<file path="src/rtl/hazard_bypass_unit_if.sv">
// ---------------------------------------------------------------------------
// hazard_bypass_unit_if
//   Bundles every pipeline-facing signal of the hazard/bypass unit.
//   master : pipeline side (drives register addresses, enables, values and
//            long-op events; receives bypass values, stall and scoreboard)
//   slave  : hazard_bypass_unit side
//   Ports (master view, out = driven by the pipeline):
//     id_*      out  ID-stage sources, destination, branch/long flags
//     ex_*      out  ID_EXE sources, destination, load flag, long-op issue
//     exe_mem_* out  EXE_MEM producer (addr/value/we/load)
//     mem_wb_*  out  MEM_WB producer (addr/value/we)
//     long_wb_* out  long-op result entering MEM_WB
//     ex_fwd_*  in   EXE bypass hit/value per source port
//     id_fwd_*  in   ID bypass hit/value per source port
//     stall_id  in   hold PC/IF_ID, bubble ID_EXE
//     sb_busy   in   scoreboard busy bits, one per GPR
//     sb_count  in   outstanding long ops
//     stall_cnt in   stall-cycle counter
// ---------------------------------------------------------------------------
interface hazard_bypass_unit_if #(
  parameter int XLEN   = 32,
  parameter int RADDR  = 5,
  parameter int NUM_RP = 2,
  parameter int SB_MAX = 4
);
  localparam int NREG = 1 << RADDR;
  localparam int CW   = $clog2(SB_MAX + 1);

  logic [NUM_RP*RADDR-1:0] id_rs_addr;
  logic [NUM_RP-1:0]       id_rs_re;
  logic [RADDR-1:0]        id_rd_addr;
  logic                    id_rd_we;
  logic                    id_is_branch;
  logic                    id_is_long;

  logic [NUM_RP*RADDR-1:0] ex_rs_addr;
  logic [NUM_RP-1:0]       ex_rs_re;
  logic [RADDR-1:0]        ex_rd_addr;
  logic                    ex_rd_we;
  logic                    ex_mem_re;
  logic                    ex_long_issue;

  logic [RADDR-1:0]        exe_mem_rd_addr;
  logic [XLEN-1:0]         exe_mem_rd_val;
  logic                    exe_mem_rd_we;
  logic                    exe_mem_mem_re;

  logic [RADDR-1:0]        mem_wb_rd_addr;
  logic [XLEN-1:0]         mem_wb_rd_val;
  logic                    mem_wb_rd_we;

  logic                    long_wb_valid;
  logic [RADDR-1:0]        long_wb_addr;

  logic [NUM_RP-1:0]       ex_fwd_hit;
  logic [NUM_RP*XLEN-1:0]  ex_fwd_val;
  logic [NUM_RP-1:0]       id_fwd_hit;
  logic [NUM_RP*XLEN-1:0]  id_fwd_val;
  logic                    stall_id;
  logic [NREG-1:0]         sb_busy;
  logic [CW-1:0]           sb_count;
  logic [31:0]             stall_cnt;

  modport master (
    output id_rs_addr, id_rs_re, id_rd_addr, id_rd_we, id_is_branch, id_is_long,
    output ex_rs_addr, ex_rs_re, ex_rd_addr, ex_rd_we, ex_mem_re, ex_long_issue,
    output exe_mem_rd_addr, exe_mem_rd_val, exe_mem_rd_we, exe_mem_mem_re,
    output mem_wb_rd_addr, mem_wb_rd_val, mem_wb_rd_we,
    output long_wb_valid, long_wb_addr,
    input  ex_fwd_hit, ex_fwd_val, id_fwd_hit, id_fwd_val,
    input  stall_id, sb_busy, sb_count, stall_cnt
  );

  modport slave (
    input  id_rs_addr, id_rs_re, id_rd_addr, id_rd_we, id_is_branch, id_is_long,
    input  ex_rs_addr, ex_rs_re, ex_rd_addr, ex_rd_we, ex_mem_re, ex_long_issue,
    input  exe_mem_rd_addr, exe_mem_rd_val, exe_mem_rd_we, exe_mem_mem_re,
    input  mem_wb_rd_addr, mem_wb_rd_val, mem_wb_rd_we,
    input  long_wb_valid, long_wb_addr,
    output ex_fwd_hit, ex_fwd_val, id_fwd_hit, id_fwd_val,
    output stall_id, sb_busy, sb_count, stall_cnt
  );
endinterface

</file>
<file path="src/rtl/hazard_bypass_unit.sv">
// ---------------------------------------------------------------------------
// hazard_bypass_unit
//   Operand-hazard controller for the 5-stage core. Bypasses EXE_MEM and
//   MEM_WB results to NUM_RP source ports in both ID and EXE, and raises a
//   single ID stall for load-use, branch-on-fresh-result and (optionally)
//   multi-cycle scoreboard hazards. Counts stalled cycles.
//   Ports:
//     clk  in  core clock
//     rst  in  synchronous active-high reset
//     bus  hazard_bypass_unit_if.slave, all pipeline signals
//   Configuration:
//     HAZ_LONG_SB_EN  when defined, the long-op scoreboard, sb_count and the
//                     long-op stall terms exist; otherwise long-op inputs are
//                     ignored and sb_busy/sb_count read as zero.
// ---------------------------------------------------------------------------
module hazard_bypass_unit #(
  parameter int XLEN   = 32,
  parameter int RADDR  = 5,
  parameter int NUM_RP = 2,
  parameter int SB_MAX = 4
) (
  input  logic                 clk,
  input  logic                 rst,
  hazard_bypass_unit_if.slave  bus
);
  localparam int NREG = 1 << RADDR;
  localparam int CW   = $clog2(SB_MAX + 1);

  // A source depends on a producer when it reads a real register (not x0)
  // that the producer is actually writing.
  function automatic logic src_match(input logic [RADDR-1:0] a,
                                     input logic             re,
                                     input logic [RADDR-1:0] rd,
                                     input logic             we);
    return re && (a != '0) && (a == rd) && we;
  endfunction

  // -------------------------------------------------------------------------
  // Bypass network: EXE_MEM first (unless it is a load, whose data is not yet
  // available), then MEM_WB.
  // -------------------------------------------------------------------------
  logic [NUM_RP-1:0]      ex_hit, id_hit;
  logic [NUM_RP*XLEN-1:0] ex_val, id_val;

  always_comb begin
    // NOTE: every output gets a default before the loop, so no path leaves a
    // value unassigned and no latch is inferred.
    ex_hit = '0;
    ex_val = '0;
    id_hit = '0;
    id_val = '0;
    for (int p = 0; p < NUM_RP; p++) begin
      if (src_match(bus.ex_rs_addr[p*RADDR +: RADDR], bus.ex_rs_re[p],
                    bus.exe_mem_rd_addr, bus.exe_mem_rd_we) && !bus.exe_mem_mem_re) begin
        ex_hit[p]                = 1'b1;
        ex_val[p*XLEN +: XLEN]   = bus.exe_mem_rd_val;
      end else if (src_match(bus.ex_rs_addr[p*RADDR +: RADDR], bus.ex_rs_re[p],
                             bus.mem_wb_rd_addr, bus.mem_wb_rd_we)) begin
        ex_hit[p]                = 1'b1;
        ex_val[p*XLEN +: XLEN]   = bus.mem_wb_rd_val;
      end

      if (src_match(bus.id_rs_addr[p*RADDR +: RADDR], bus.id_rs_re[p],
                    bus.exe_mem_rd_addr, bus.exe_mem_rd_we) && !bus.exe_mem_mem_re) begin
        id_hit[p]                = 1'b1;
        id_val[p*XLEN +: XLEN]   = bus.exe_mem_rd_val;
      end else if (src_match(bus.id_rs_addr[p*RADDR +: RADDR], bus.id_rs_re[p],
                             bus.mem_wb_rd_addr, bus.mem_wb_rd_we)) begin
        id_hit[p]                = 1'b1;
        id_val[p*XLEN +: XLEN]   = bus.mem_wb_rd_val;
      end
    end
  end

  assign bus.ex_fwd_hit = ex_hit;
  assign bus.ex_fwd_val = ex_val;
  assign bus.id_fwd_hit = id_hit;
  assign bus.id_fwd_val = id_val;

  // -------------------------------------------------------------------------
  // Long-op scoreboard
  // -------------------------------------------------------------------------
`ifdef HAZ_LONG_SB_EN
  logic [NREG-1:0] sb_busy_q, sb_busy_d;
  logic [CW-1:0]   sb_count_q, sb_count_d;
  logic            sb_set, sb_clr;

  always_comb begin
    sb_set = bus.ex_long_issue && (bus.ex_rd_addr != '0);
    // A clear only counts when it retires something really outstanding, so a
    // stray writeback can never underflow the counter.
    sb_clr = bus.long_wb_valid && sb_busy_q[bus.long_wb_addr] && (sb_count_q != '0);

    sb_busy_d = sb_busy_q;
    if (sb_clr) sb_busy_d[bus.long_wb_addr] = 1'b0;
    // Applied after the clear so a same-register issue/writeback stays busy.
    if (sb_set) sb_busy_d[bus.ex_rd_addr] = 1'b1;

    sb_count_d = sb_count_q;
    case ({sb_set, sb_clr})
      2'b10:   sb_count_d = sb_count_q + CW'(1);
      2'b01:   sb_count_d = sb_count_q - CW'(1);
      default: sb_count_d = sb_count_q;
    endcase
  end

  always_ff @(posedge clk) begin
    // NOTE: the busy vector is reset like any control register; a stale bit
    // after reset would stall its register forever.
    if (rst) begin
      sb_busy_q  <= '0;
      sb_count_q <= '0;
    end else begin
      sb_busy_q  <= sb_busy_d;
      sb_count_q <= sb_count_d;
    end
  end

  assign bus.sb_busy  = sb_busy_q;
  assign bus.sb_count = sb_count_q;
`else
  assign bus.sb_busy  = '0;
  assign bus.sb_count = '0;
`endif

  // -------------------------------------------------------------------------
  // ID stall
  // -------------------------------------------------------------------------
  logic stall;

  always_comb begin
    stall = 1'b0;
    for (int p = 0; p < NUM_RP; p++) begin
      // Load-use: the loaded value appears only after MEM.
      stall |= src_match(bus.id_rs_addr[p*RADDR +: RADDR], bus.id_rs_re[p],
                         bus.ex_rd_addr, bus.ex_rd_we) && bus.ex_mem_re;
      // Branches resolve in ID, so an ALU result still in EXE is too late.
      stall |= bus.id_is_branch &&
               src_match(bus.id_rs_addr[p*RADDR +: RADDR], bus.id_rs_re[p],
                         bus.ex_rd_addr, bus.ex_rd_we);
      // A branch cannot take load data straight out of EXE_MEM either.
      stall |= bus.id_is_branch && bus.exe_mem_mem_re &&
               src_match(bus.id_rs_addr[p*RADDR +: RADDR], bus.id_rs_re[p],
                         bus.exe_mem_rd_addr, bus.exe_mem_rd_we);
`ifdef HAZ_LONG_SB_EN
      // The long op being dispatched is not yet on the scoreboard.
      stall |= bus.ex_long_issue &&
               src_match(bus.id_rs_addr[p*RADDR +: RADDR], bus.id_rs_re[p],
                         bus.ex_rd_addr, bus.ex_rd_we);
      stall |= bus.id_rs_re[p] && (bus.id_rs_addr[p*RADDR +: RADDR] != '0) &&
               sb_busy_q[bus.id_rs_addr[p*RADDR +: RADDR]];
`endif
    end
`ifdef HAZ_LONG_SB_EN
    stall |= bus.id_rd_we && (bus.id_rd_addr != '0) && sb_busy_q[bus.id_rd_addr];
    stall |= bus.id_is_long && (sb_count_q == CW'(SB_MAX));
`endif
  end

  assign bus.stall_id = stall;

  // -------------------------------------------------------------------------
  // Stall-cycle counter (wraps naturally)
  // -------------------------------------------------------------------------
  logic [31:0] stall_cnt_q, stall_cnt_d;

  always_comb begin
    stall_cnt_d = stall ? stall_cnt_q + 32'd1 : stall_cnt_q;
  end

  always_ff @(posedge clk) begin
    // NOTE: state updates use non-blocking assignments so every flop samples
    // the pre-edge values regardless of statement order.
    if (rst) stall_cnt_q <= '0;
    else     stall_cnt_q <= stall_cnt_d;
  end

  assign bus.stall_cnt = stall_cnt_q;

endmodule

</file>
<file path="src/flat_wrapper.sv">
// flat-port wrapper written by rule: the top's interface ports become plain ports
module hazard_bypass_unit_flat 
#(
  parameter int XLEN   = 32,
  parameter int RADDR  = 5,
  parameter int NUM_RP = 2,
  parameter int SB_MAX = 4
)
  (clk, rst, bus_id_rs_addr, bus_id_rs_re, bus_id_rd_addr, bus_id_rd_we, bus_id_is_branch, bus_id_is_long, bus_ex_rs_addr, bus_ex_rs_re, bus_ex_rd_addr, bus_ex_rd_we, bus_ex_mem_re, bus_ex_long_issue, bus_exe_mem_rd_addr, bus_exe_mem_rd_val, bus_exe_mem_rd_we, bus_exe_mem_mem_re, bus_mem_wb_rd_addr, bus_mem_wb_rd_val, bus_mem_wb_rd_we, bus_long_wb_valid, bus_long_wb_addr, bus_ex_fwd_hit, bus_ex_fwd_val, bus_id_fwd_hit, bus_id_fwd_val, bus_stall_id, bus_sb_busy, bus_sb_count, bus_stall_cnt);
  hazard_bypass_unit_if #(.XLEN(XLEN), .RADDR(RADDR), .NUM_RP(NUM_RP), .SB_MAX(SB_MAX)) bus_i ();
  input  logic clk;
  input  logic rst;
  input wire logic [$bits(bus_i.id_rs_addr)-1:0] bus_id_rs_addr;
  input wire logic [$bits(bus_i.id_rs_re)-1:0] bus_id_rs_re;
  input wire logic [$bits(bus_i.id_rd_addr)-1:0] bus_id_rd_addr;
  input wire logic [$bits(bus_i.id_rd_we)-1:0] bus_id_rd_we;
  input wire logic [$bits(bus_i.id_is_branch)-1:0] bus_id_is_branch;
  input wire logic [$bits(bus_i.id_is_long)-1:0] bus_id_is_long;
  input wire logic [$bits(bus_i.ex_rs_addr)-1:0] bus_ex_rs_addr;
  input wire logic [$bits(bus_i.ex_rs_re)-1:0] bus_ex_rs_re;
  input wire logic [$bits(bus_i.ex_rd_addr)-1:0] bus_ex_rd_addr;
  input wire logic [$bits(bus_i.ex_rd_we)-1:0] bus_ex_rd_we;
  input wire logic [$bits(bus_i.ex_mem_re)-1:0] bus_ex_mem_re;
  input wire logic [$bits(bus_i.ex_long_issue)-1:0] bus_ex_long_issue;
  input wire logic [$bits(bus_i.exe_mem_rd_addr)-1:0] bus_exe_mem_rd_addr;
  input wire logic [$bits(bus_i.exe_mem_rd_val)-1:0] bus_exe_mem_rd_val;
  input wire logic [$bits(bus_i.exe_mem_rd_we)-1:0] bus_exe_mem_rd_we;
  input wire logic [$bits(bus_i.exe_mem_mem_re)-1:0] bus_exe_mem_mem_re;
  input wire logic [$bits(bus_i.mem_wb_rd_addr)-1:0] bus_mem_wb_rd_addr;
  input wire logic [$bits(bus_i.mem_wb_rd_val)-1:0] bus_mem_wb_rd_val;
  input wire logic [$bits(bus_i.mem_wb_rd_we)-1:0] bus_mem_wb_rd_we;
  input wire logic [$bits(bus_i.long_wb_valid)-1:0] bus_long_wb_valid;
  input wire logic [$bits(bus_i.long_wb_addr)-1:0] bus_long_wb_addr;
  output wire logic [$bits(bus_i.ex_fwd_hit)-1:0] bus_ex_fwd_hit;
  output wire logic [$bits(bus_i.ex_fwd_val)-1:0] bus_ex_fwd_val;
  output wire logic [$bits(bus_i.id_fwd_hit)-1:0] bus_id_fwd_hit;
  output wire logic [$bits(bus_i.id_fwd_val)-1:0] bus_id_fwd_val;
  output wire logic [$bits(bus_i.stall_id)-1:0] bus_stall_id;
  output wire logic [$bits(bus_i.sb_busy)-1:0] bus_sb_busy;
  output wire logic [$bits(bus_i.sb_count)-1:0] bus_sb_count;
  output wire logic [$bits(bus_i.stall_cnt)-1:0] bus_stall_cnt;
  assign bus_i.id_rs_addr = bus_id_rs_addr;
  assign bus_i.id_rs_re = bus_id_rs_re;
  assign bus_i.id_rd_addr = bus_id_rd_addr;
  assign bus_i.id_rd_we = bus_id_rd_we;
  assign bus_i.id_is_branch = bus_id_is_branch;
  assign bus_i.id_is_long = bus_id_is_long;
  assign bus_i.ex_rs_addr = bus_ex_rs_addr;
  assign bus_i.ex_rs_re = bus_ex_rs_re;
  assign bus_i.ex_rd_addr = bus_ex_rd_addr;
  assign bus_i.ex_rd_we = bus_ex_rd_we;
  assign bus_i.ex_mem_re = bus_ex_mem_re;
  assign bus_i.ex_long_issue = bus_ex_long_issue;
  assign bus_i.exe_mem_rd_addr = bus_exe_mem_rd_addr;
  assign bus_i.exe_mem_rd_val = bus_exe_mem_rd_val;
  assign bus_i.exe_mem_rd_we = bus_exe_mem_rd_we;
  assign bus_i.exe_mem_mem_re = bus_exe_mem_mem_re;
  assign bus_i.mem_wb_rd_addr = bus_mem_wb_rd_addr;
  assign bus_i.mem_wb_rd_val = bus_mem_wb_rd_val;
  assign bus_i.mem_wb_rd_we = bus_mem_wb_rd_we;
  assign bus_i.long_wb_valid = bus_long_wb_valid;
  assign bus_i.long_wb_addr = bus_long_wb_addr;
  assign bus_ex_fwd_hit = bus_i.ex_fwd_hit;
  assign bus_ex_fwd_val = bus_i.ex_fwd_val;
  assign bus_id_fwd_hit = bus_i.id_fwd_hit;
  assign bus_id_fwd_val = bus_i.id_fwd_val;
  assign bus_stall_id = bus_i.stall_id;
  assign bus_sb_busy = bus_i.sb_busy;
  assign bus_sb_count = bus_i.sb_count;
  assign bus_stall_cnt = bus_i.stall_cnt;
  hazard_bypass_unit #(.XLEN(XLEN), .RADDR(RADDR), .NUM_RP(NUM_RP), .SB_MAX(SB_MAX)) u_core (.clk(clk), .rst(rst), .bus(bus_i));
endmodule
</file>
<file path="config.mk">
export PLATFORM = ihp-sg13g2
export DESIGN_NAME = hazard_bypass_unit_flat
export DESIGN_NICKNAME = d
export VERILOG_FILES = /design/src/rtl/hazard_bypass_unit_if.sv /design/src/rtl/hazard_bypass_unit.sv /design/src/flat_wrapper.sv
export SDC_FILE = /design/constraint.sdc
export NUM_CORES = 1
export LEC_CHECK = 0
export ABC_AREA = 1
export BUFFER_PORTS_ARGS = -buffer_cell sg13g2_buf_2
export CAP_MARGIN = 10
export CORE_MARGIN = 20
export CORE_UTILIZATION = 32
export CTS_BUF_LIST = sg13g2_buf_8
export DETAILED_ROUTE_END_ITERATION = 6
export PLACE_DENSITY_LB_ADDON = 0.2
export SYNTH_ARGS = -nofsm -noshare
export SYNTH_HDL_FRONTEND = slang
export SYNTH_SLANG_ARGS = --single-unit
</file>
<file path="constraint.sdc">
create_clock -name clk -period 4.6 [get_ports clk]
set_clock_uncertainty 0.15 [all_clocks]
set_input_delay 0.92 -clock clk [delete_from_list [all_inputs] [get_ports clk]]
set_output_delay 0.92 -clock clk [all_outputs]
set_load 0.02 [all_outputs]
</file>
==> results of run 1 <==
[power breakdown]
| group | switching, mW | internal, mW | total [mW] |
|---|---|---|---|
| clock | 0.0774 | 0.143 | 0.221 |
| sequential | 0.000152 | 0.377 | 0.377 |
| combinational | 0.0880 | 0.0538 | 0.142 |
[stage by stage]
step / setup slack [ps] / instances / util, % / hold slack [ps] / total power [mW]
4_1_cts: 797.8 / 1050 / 45.53 / 173.2 / 0.7426
3_5_place_dp: 802.6 / 1041 / 44.62 / 166.1 / 0.5191
6_report: 768.8 / 1050 / 45.53 / 170.9 / 0.7406
3_3_place_gp: 816.7 / 1041 / 44.62 / 159.7 / 0.5183
2_1_floorplan: 1573 / 791 / - / 197.6 / 0.4584
5_1_grt: 523.6 / 1050 / 45.53 / 194.3 / 0.7729
[cell usage after synthesis]
cell type / number
a21oi_1: 89
a21oi_2: 1
and2_1: 2
and3_1: 2
buf_1: 84
buf_4: 2
buf_8: 1
dfrbpq_1: 32
inv_1: 94
inv_2: 2
nand2_1: 41
nand2_2: 5
nand2b_1: 6
nand3_1: 76
nand3b_1: 1
nand4_1: 14
nor2_1: 34
nor2_2: 3
nor2b_1: 12
nor2b_2: 3
nor3_1: 29
nor3_2: 8
nor4_1: 4
nor4_2: 2
o21ai_1: 129
tiehi: 1
tielo: 1
xnor2_1: 21
xor2_1: 27
[cell usage in the layout (no fill, tap or decap), types with 29 or more instances in the layout]
cell type  count
buf_2        276
o21ai_1      129
inv_1         94
a21oi_1       89
nand3_1       76
buf_1         61
nand2_1       41
tielo         35
nor2_1        34
dfrbpq_1      32
tiehi         32
nor3_1        29
[critical path: cells and delay by family]
| kind | cells | cell delay (ps) |
|---|---|---|
| AO/OA/AOI/OAI | 2 | 160 |
| XOR/XNOR | 1 | 110 |
| buffers and inverters | 4 | 680 |
| AND/OR/NAND/NOR | 3 | 880 |
[cell type report]
| class | count | area (um^2) | area share, % |
|---|---|---|---|
| Multi-Input combinational cell | 509 | 4901 | 46.06 |
| Inverter | 96 | 526.2 | 4.945 |
| Timing Repair Buffer | 337 | 2947 | 27.69 |
| Tie cell | 67 | 486.3 | 4.570 |
| Sequential cell | 32 | 1568 | 14.73 |
| Clock buffer | 9 | 212.3 | 1.995 |
[cell families (layout without fill, tap and decap cells)]
family	count (synthesis)	in the layout	share of synthesized area (%)
simple gates	242	242	28.83
compound gates	219	219	25.97
buf+inv	183	442	15.49
xor+xnor	48	48	9.082
flops	32	32	20.44
other cells	2	67	0.1892
[worst max-delay path by stage]
stage	start	endpoint	slack [ps]	cells after the start
floorplan	bus_exe_mem_rd_addr[4]	bus_ex_fwd_val[54]	1570	9
global placement	bus_exe_mem_rd_addr[1]	bus_ex_fwd_val[50]	820	10
detailed placement	bus_exe_mem_rd_addr[4]	bus_ex_fwd_val[51]	800	10
CTS	bus_exe_mem_rd_addr[4]	bus_ex_fwd_val[51]	800	10
global route	bus_exe_mem_rd_addr[4]	bus_ex_fwd_val[51]	520	10
finish	bus_exe_mem_rd_addr[1]	bus_ex_fwd_val[43]	770	10
[per-layer routing]
layer | vias to the layer above | part of all wire, %
Metal5 | - | 0
Metal4 | 0 | 3.1
Metal3 | 127 | 47
Metal2 | 2552 | 50
Metal1 | 3000 | -
==> impl_results.md, run 1 <==
* Grt Metal4 use at 0%
* Crit path cell chain: buf_2, xor2_1, nor4_1, nand4_1, nand2_1, buf_1, buf_1, o21ai_1, a21oi_1, buf_2
* Mean area per synthesized cell at 10.57 um^2
* Dpl hpwl at 25.02 mm
* Metal2 wire length at 14.35 mm
* Leak at 829.5 nW
* Post-Route Setup TNS at 0 ps
* DIE HEIGHT at 194.8 um
* GRT Residual Overflow at 0
* Die footprint at 37,960 um^2
* Routed wl Metal3 at 13.39 mm
* Worst R2R Start: u_core.bus.stall_cnt[2]$_SDFFE_PP0P_
* Total I/O pin count at 325
* FF-to-FF End: u_core.bus.stall_cnt[31]$_SDFFE_PP0P_
* # Taps at 0
* WHS Path Cells at 2
* Hold buffer count at cts at 0
* Final critical-path required period at 3831 ps
* First-pass GRT wire length at 41.88 mm
* Root buf cell: buf_8
* GR Util Metal3 at 16.24%
* Final worst-path cycle share at 83.29%
* Residual DRC count at 0
* Post-route ant nets at 0
* Metal2 usage at 23.40%
* Skew-Pair Late Insertion Delay at 160 ps
* Diode count at 0
* Worst slew pin tran at 410.1 ps
* Vias per inst at 5.409
* Avg WL per Cell at 27.25 um
* Worst Min Path Start: u_core.bus.stall_cnt[8]$_SDFFE_PP0P_
* Clk slew on worst S/H paths at 20 ps
* Max FO, Critical Path at 8
* Max reg flops at 32
* Maximum vdd drop at 0.0009119 V
* Sequential-to-total area share from yosys stat at 20.44%
* Status: finished, final reports clean
* Hold WC Path Type: reg2reg
* Largest net degree at the start of global routing at 9
* Vias after detailed routing at 5,679
* Core Area at 23,370 um^2
* Die width at 194.8 um
* Hold Fails Final Rpt at 0
* TritonCTS buffer count at 9
* CTS tree: done
* Pwr dens at 69.61 nW/um^2
* Worst path required time at 3530 ps
* Final Wtd Congestion at 0.6643
* Initial antenna violation count at 0
* Max-fanout violation count at 0
* Final slew viol count at 0
* Crit path kind: in2out
* Yosys reg bits at 32
* Post-synth top area share at 20.44%
* Netlist cell types at 29
* Port Buffers at 275
* Slew HR at 83.64%
* FMAX at 261.0 MHz
* GRT Util Overall at 9.719%
* Design Area, Final at 10,640 um^2
* Number of max-cap violations at 0
* Reg2Reg Setup Slack at 2780 ps
* Yosys warns at 1
* CP startpoint kind: primary input
* Synthesized area at 7671 um^2
* Synthesized instance count at 726
* Vias in the first global route at 5,598
* Metal4 wire length at 874 um
* End of the worst hold path: u_core.bus.stall_cnt[8]$_SDFFE_PP0P_
* Fill cells at 1,580
* FP Rows at 40
* Final wirelength at 28.62 mm
* Synth top area cells: dfrbpq_1 (20%), o21ai_1 (15%), a21oi_1 (11%)
* Initial DRC count at 259
* Area Growth Syn to Fin at 38.69%
* CP Capture Type: primary output
* Final setup fails at 0
* Gr busiest metal: Metal2
* H-tree levels at 3
* Slowest CP cell: nand4_1
* Post-place instance area at 10,430 um^2
* Reg2Reg Depth at 11
* Critical path's largest stage delay at 380 ps
* Post-CTS sizing at 0
* Cell accounting for the most synthesized area: dfrbpq_1
* RSZ-0062 raised after global routing: no
* Max clock buf depth at 2
* Worst Path Arrival at 2760 ps
* Share of cells above drive strength 1 at 29.43%
* Setup bufs post-CTS at 0
* Nets at 1,177
* CTS Sinks at 32
* Pre-antenna DRT Iters at 5
* Starting Density at 32.83%
Note: power is estimated with default switching activity, not from simulation.
==> run 2, diff against run 1 <==
==> constraint.sdc (replaced) <==
create_clock -name clk -period 3.8 [get_ports clk]
set_clock_uncertainty 0.15 [all_clocks]
set_input_delay 0.76 -clock clk [delete_from_list [all_inputs] [get_ports clk]]
set_output_delay 0.76 -clock clk [all_outputs]
set_load 0.02 [all_outputs]
==> run 2 against run 1 <==
Against the previous run: clock power up 19%; sequential cell count is the same; global-route usage about the same; combinational power up 23%; final cell count grew 0.67%; worst hold slack got worse by 0.89 ps; critical path type unchanged; critical endpoint is now bus_ex_fwd_val[17]; largest power group unchanged.
==> impl_results.md, run 2 (same netlist as run 1, synthesis figures left out) <==
* GRT Residual Overflow at 0
* Initial antenna violation count at 0
* Hold buffer count at cts at 0
* Final worst-path cycle share at 85.49%
* Final Non-Filler Cells at 1,057
* CP startpoint kind: primary input
* Post-Route Setup TNS at 0 ps
* FMAX at 307.8 MHz
* Die width at 194.8 um
* Clock share of power at 29.4%
* Slew HR at 85.14%
* Critical path's largest stage delay at 320 ps
* Vias after detailed routing at 5,724
* Worst Path Buf+Inv at 5
* Final Wtd Congestion at 0.6632
* CTS tree: done
* TritonCTS buffer count at 9
* Nets at 1,184
* Vias per inst at 5.415
* Largest net degree at the start of global routing at 9
* Design Area, Final at 10,700 um^2
* Post-route setup slack at 551.4 ps
* Hold WC Path Type: reg2reg
* Worst slew pin tran at 372.7 ps
* Top cell family by delay on the critical path: buffers and inverters
* Pwr dens at 83.54 nW/um^2
* Post-CTS sizing at 0
* Diode count at 0
* Leak at 825.3 nW
* Most common cell after layout, fill and taps aside: buf_2
* DIE HEIGHT at 194.8 um
* Placed Cells at 1,048
* Switching power at 197.5 uW
* Most used cell, CP: buf_1
* Area Growth Syn to Fin at 39.45%
* Slowest CP cell: nand4_1
* Share of cells above drive strength 1 at 29.33%
* Pre-antenna DRT Iters at 5
* Post-route ant nets at 0
* FP Rows at 40
* Crit path cell chain: buf_2, xor2_1, nor4_1, nand4_1, buf_1, buf_1, buf_1, o21ai_1, a21oi_1, buf_2
* Worst Path Arrival at 2340 ps
* CP Capture Type: primary output
* Maximum vdd drop at 0.001712 V
* Crit path kind: in2out
* Share of power burned in registers at 51.1%
* Final critical-path required period at 3249 ps
* Dpl hpwl at 25.04 mm
* # Taps at 0
* Worst slack, placed at 569.0 ps
* Die footprint at 37,960 um^2
* Final slew viol count at 0
* Final wirelength at 28.55 mm
* First-pass GRT wire length at 41.90 mm
* Max FO, Critical Path at 8
* Clk slew on worst S/H paths at 20 ps
* Residual DRC count at 0
* Max clock buf depth at 2
* Setup bufs post-CTS at 0
* Net Sw Frac at 22.10%
* Max reg flops at 32
* CTS Sinks at 32
* Fill cells at 1,594
* Core Area at 23,370 um^2
* Root buf cell: buf_8
* Port Buffers at 275
* Max-fanout violation count at 0
* Number of max-cap violations at 0
* Worst path required time at 2890 ps
* Total I/O pin count at 325
* Skew-Pair Late Insertion Delay at 170 ps
* Int Pwr at 695.3 uW
* Avg WL per Cell at 27.01 um
* Most frequent cells in the layout: buf_2 (276), o21ai_1 (129), inv_1 (94)
* GRT Util Overall at 9.673%
* H-tree levels at 3
* Combinational share of power at 19.4%
* Initial DRC count at 299
* Post-place instance area at 10,490 um^2
* Starting Density at 32.83%
* RSZ-0062 raised after global routing: no
* Status: finished, final reports clean
* Hold Fails Final Rpt at 0
* Vias in the first global route at 5,722
* Final setup fails at 0
-- run 2: changes by cell type in the layout (fill, tap and decap cells not counted), sizes merged --
| cell | before | now |
|---|---|---|
| buf | 346 | 353 |
-- run 2: final timing paths --
path	from	end	slack, ps	cells past startpoint
worst min register to register	u_core.bus.stall_cnt[22]$_SDFFE_PP0P_	u_core.bus.stall_cnt[22]$_SDFFE_PP0P_	170	2
worst max-delay path	bus_exe_mem_rd_addr[3]	bus_ex_fwd_val[17]	550	10
worst min-delay path	u_core.bus.stall_cnt[22]$_SDFFE_PP0P_	u_core.bus.stall_cnt[22]$_SDFFE_PP0P_	170	2
worst max register to register	u_core.bus.stall_cnt[0]$_SDFFE_PP0P_	u_core.bus.stall_cnt[31]$_SDFFE_PP0P_	2020	11
-- run 2: power by group through the flow --
stage | Sequential, mW | Clock [mW] | Combinational, mW
after floorplan | 0.461 | 0 | 0.0942
after global placement | 0.461 | 0 | 0.168
after detailed placement | 0.461 | 0 | 0.169
after CTS | 0.457 | 0.271 | 0.170
after global routing | 0.457 | 0.286 | 0.191
final | 0.457 | 0.263 | 0.174
-- run 2: layout make-up --
type                    instances  area, um^2  area share (%)
multi-input cells             509        4901           45.81
repair buffers                344        3005           28.09
flip-flops and latches         32        1568           14.65
inverters                      96       526.2           4.919
tie cells                      67       486.3           4.545
clock buffers                   9       212.3           1.984
-- run 2: metrics by stage --
stage               total power, mW  hold slack [ps]  util, %
finish                       0.8937            170.1    45.78
global route                 0.9336            183.1    45.78
CTS                          0.8980            174.3    45.78
detailed placement           0.6300            165.9    44.87
global placement             0.6285            168.7    44.87
floorplan                    0.5549            197.6        -
-- run 2: worst min-delay path, delay by kind of cell (launching register included) --
family           cells  cell delay, ps
DFF                  1             180
and+or+nand+nor      2             110
-- run 2: per-layer routing --
metal	vias up	share of wire, %	wire [um]	global-route usage, %
Metal5	-	0.16	47	0
Metal3	136	47	13300	16.02
Metal4	11	3.1	882	0
Metal2	2558	50	14320	23.48
Metal1	3019	-	-	-
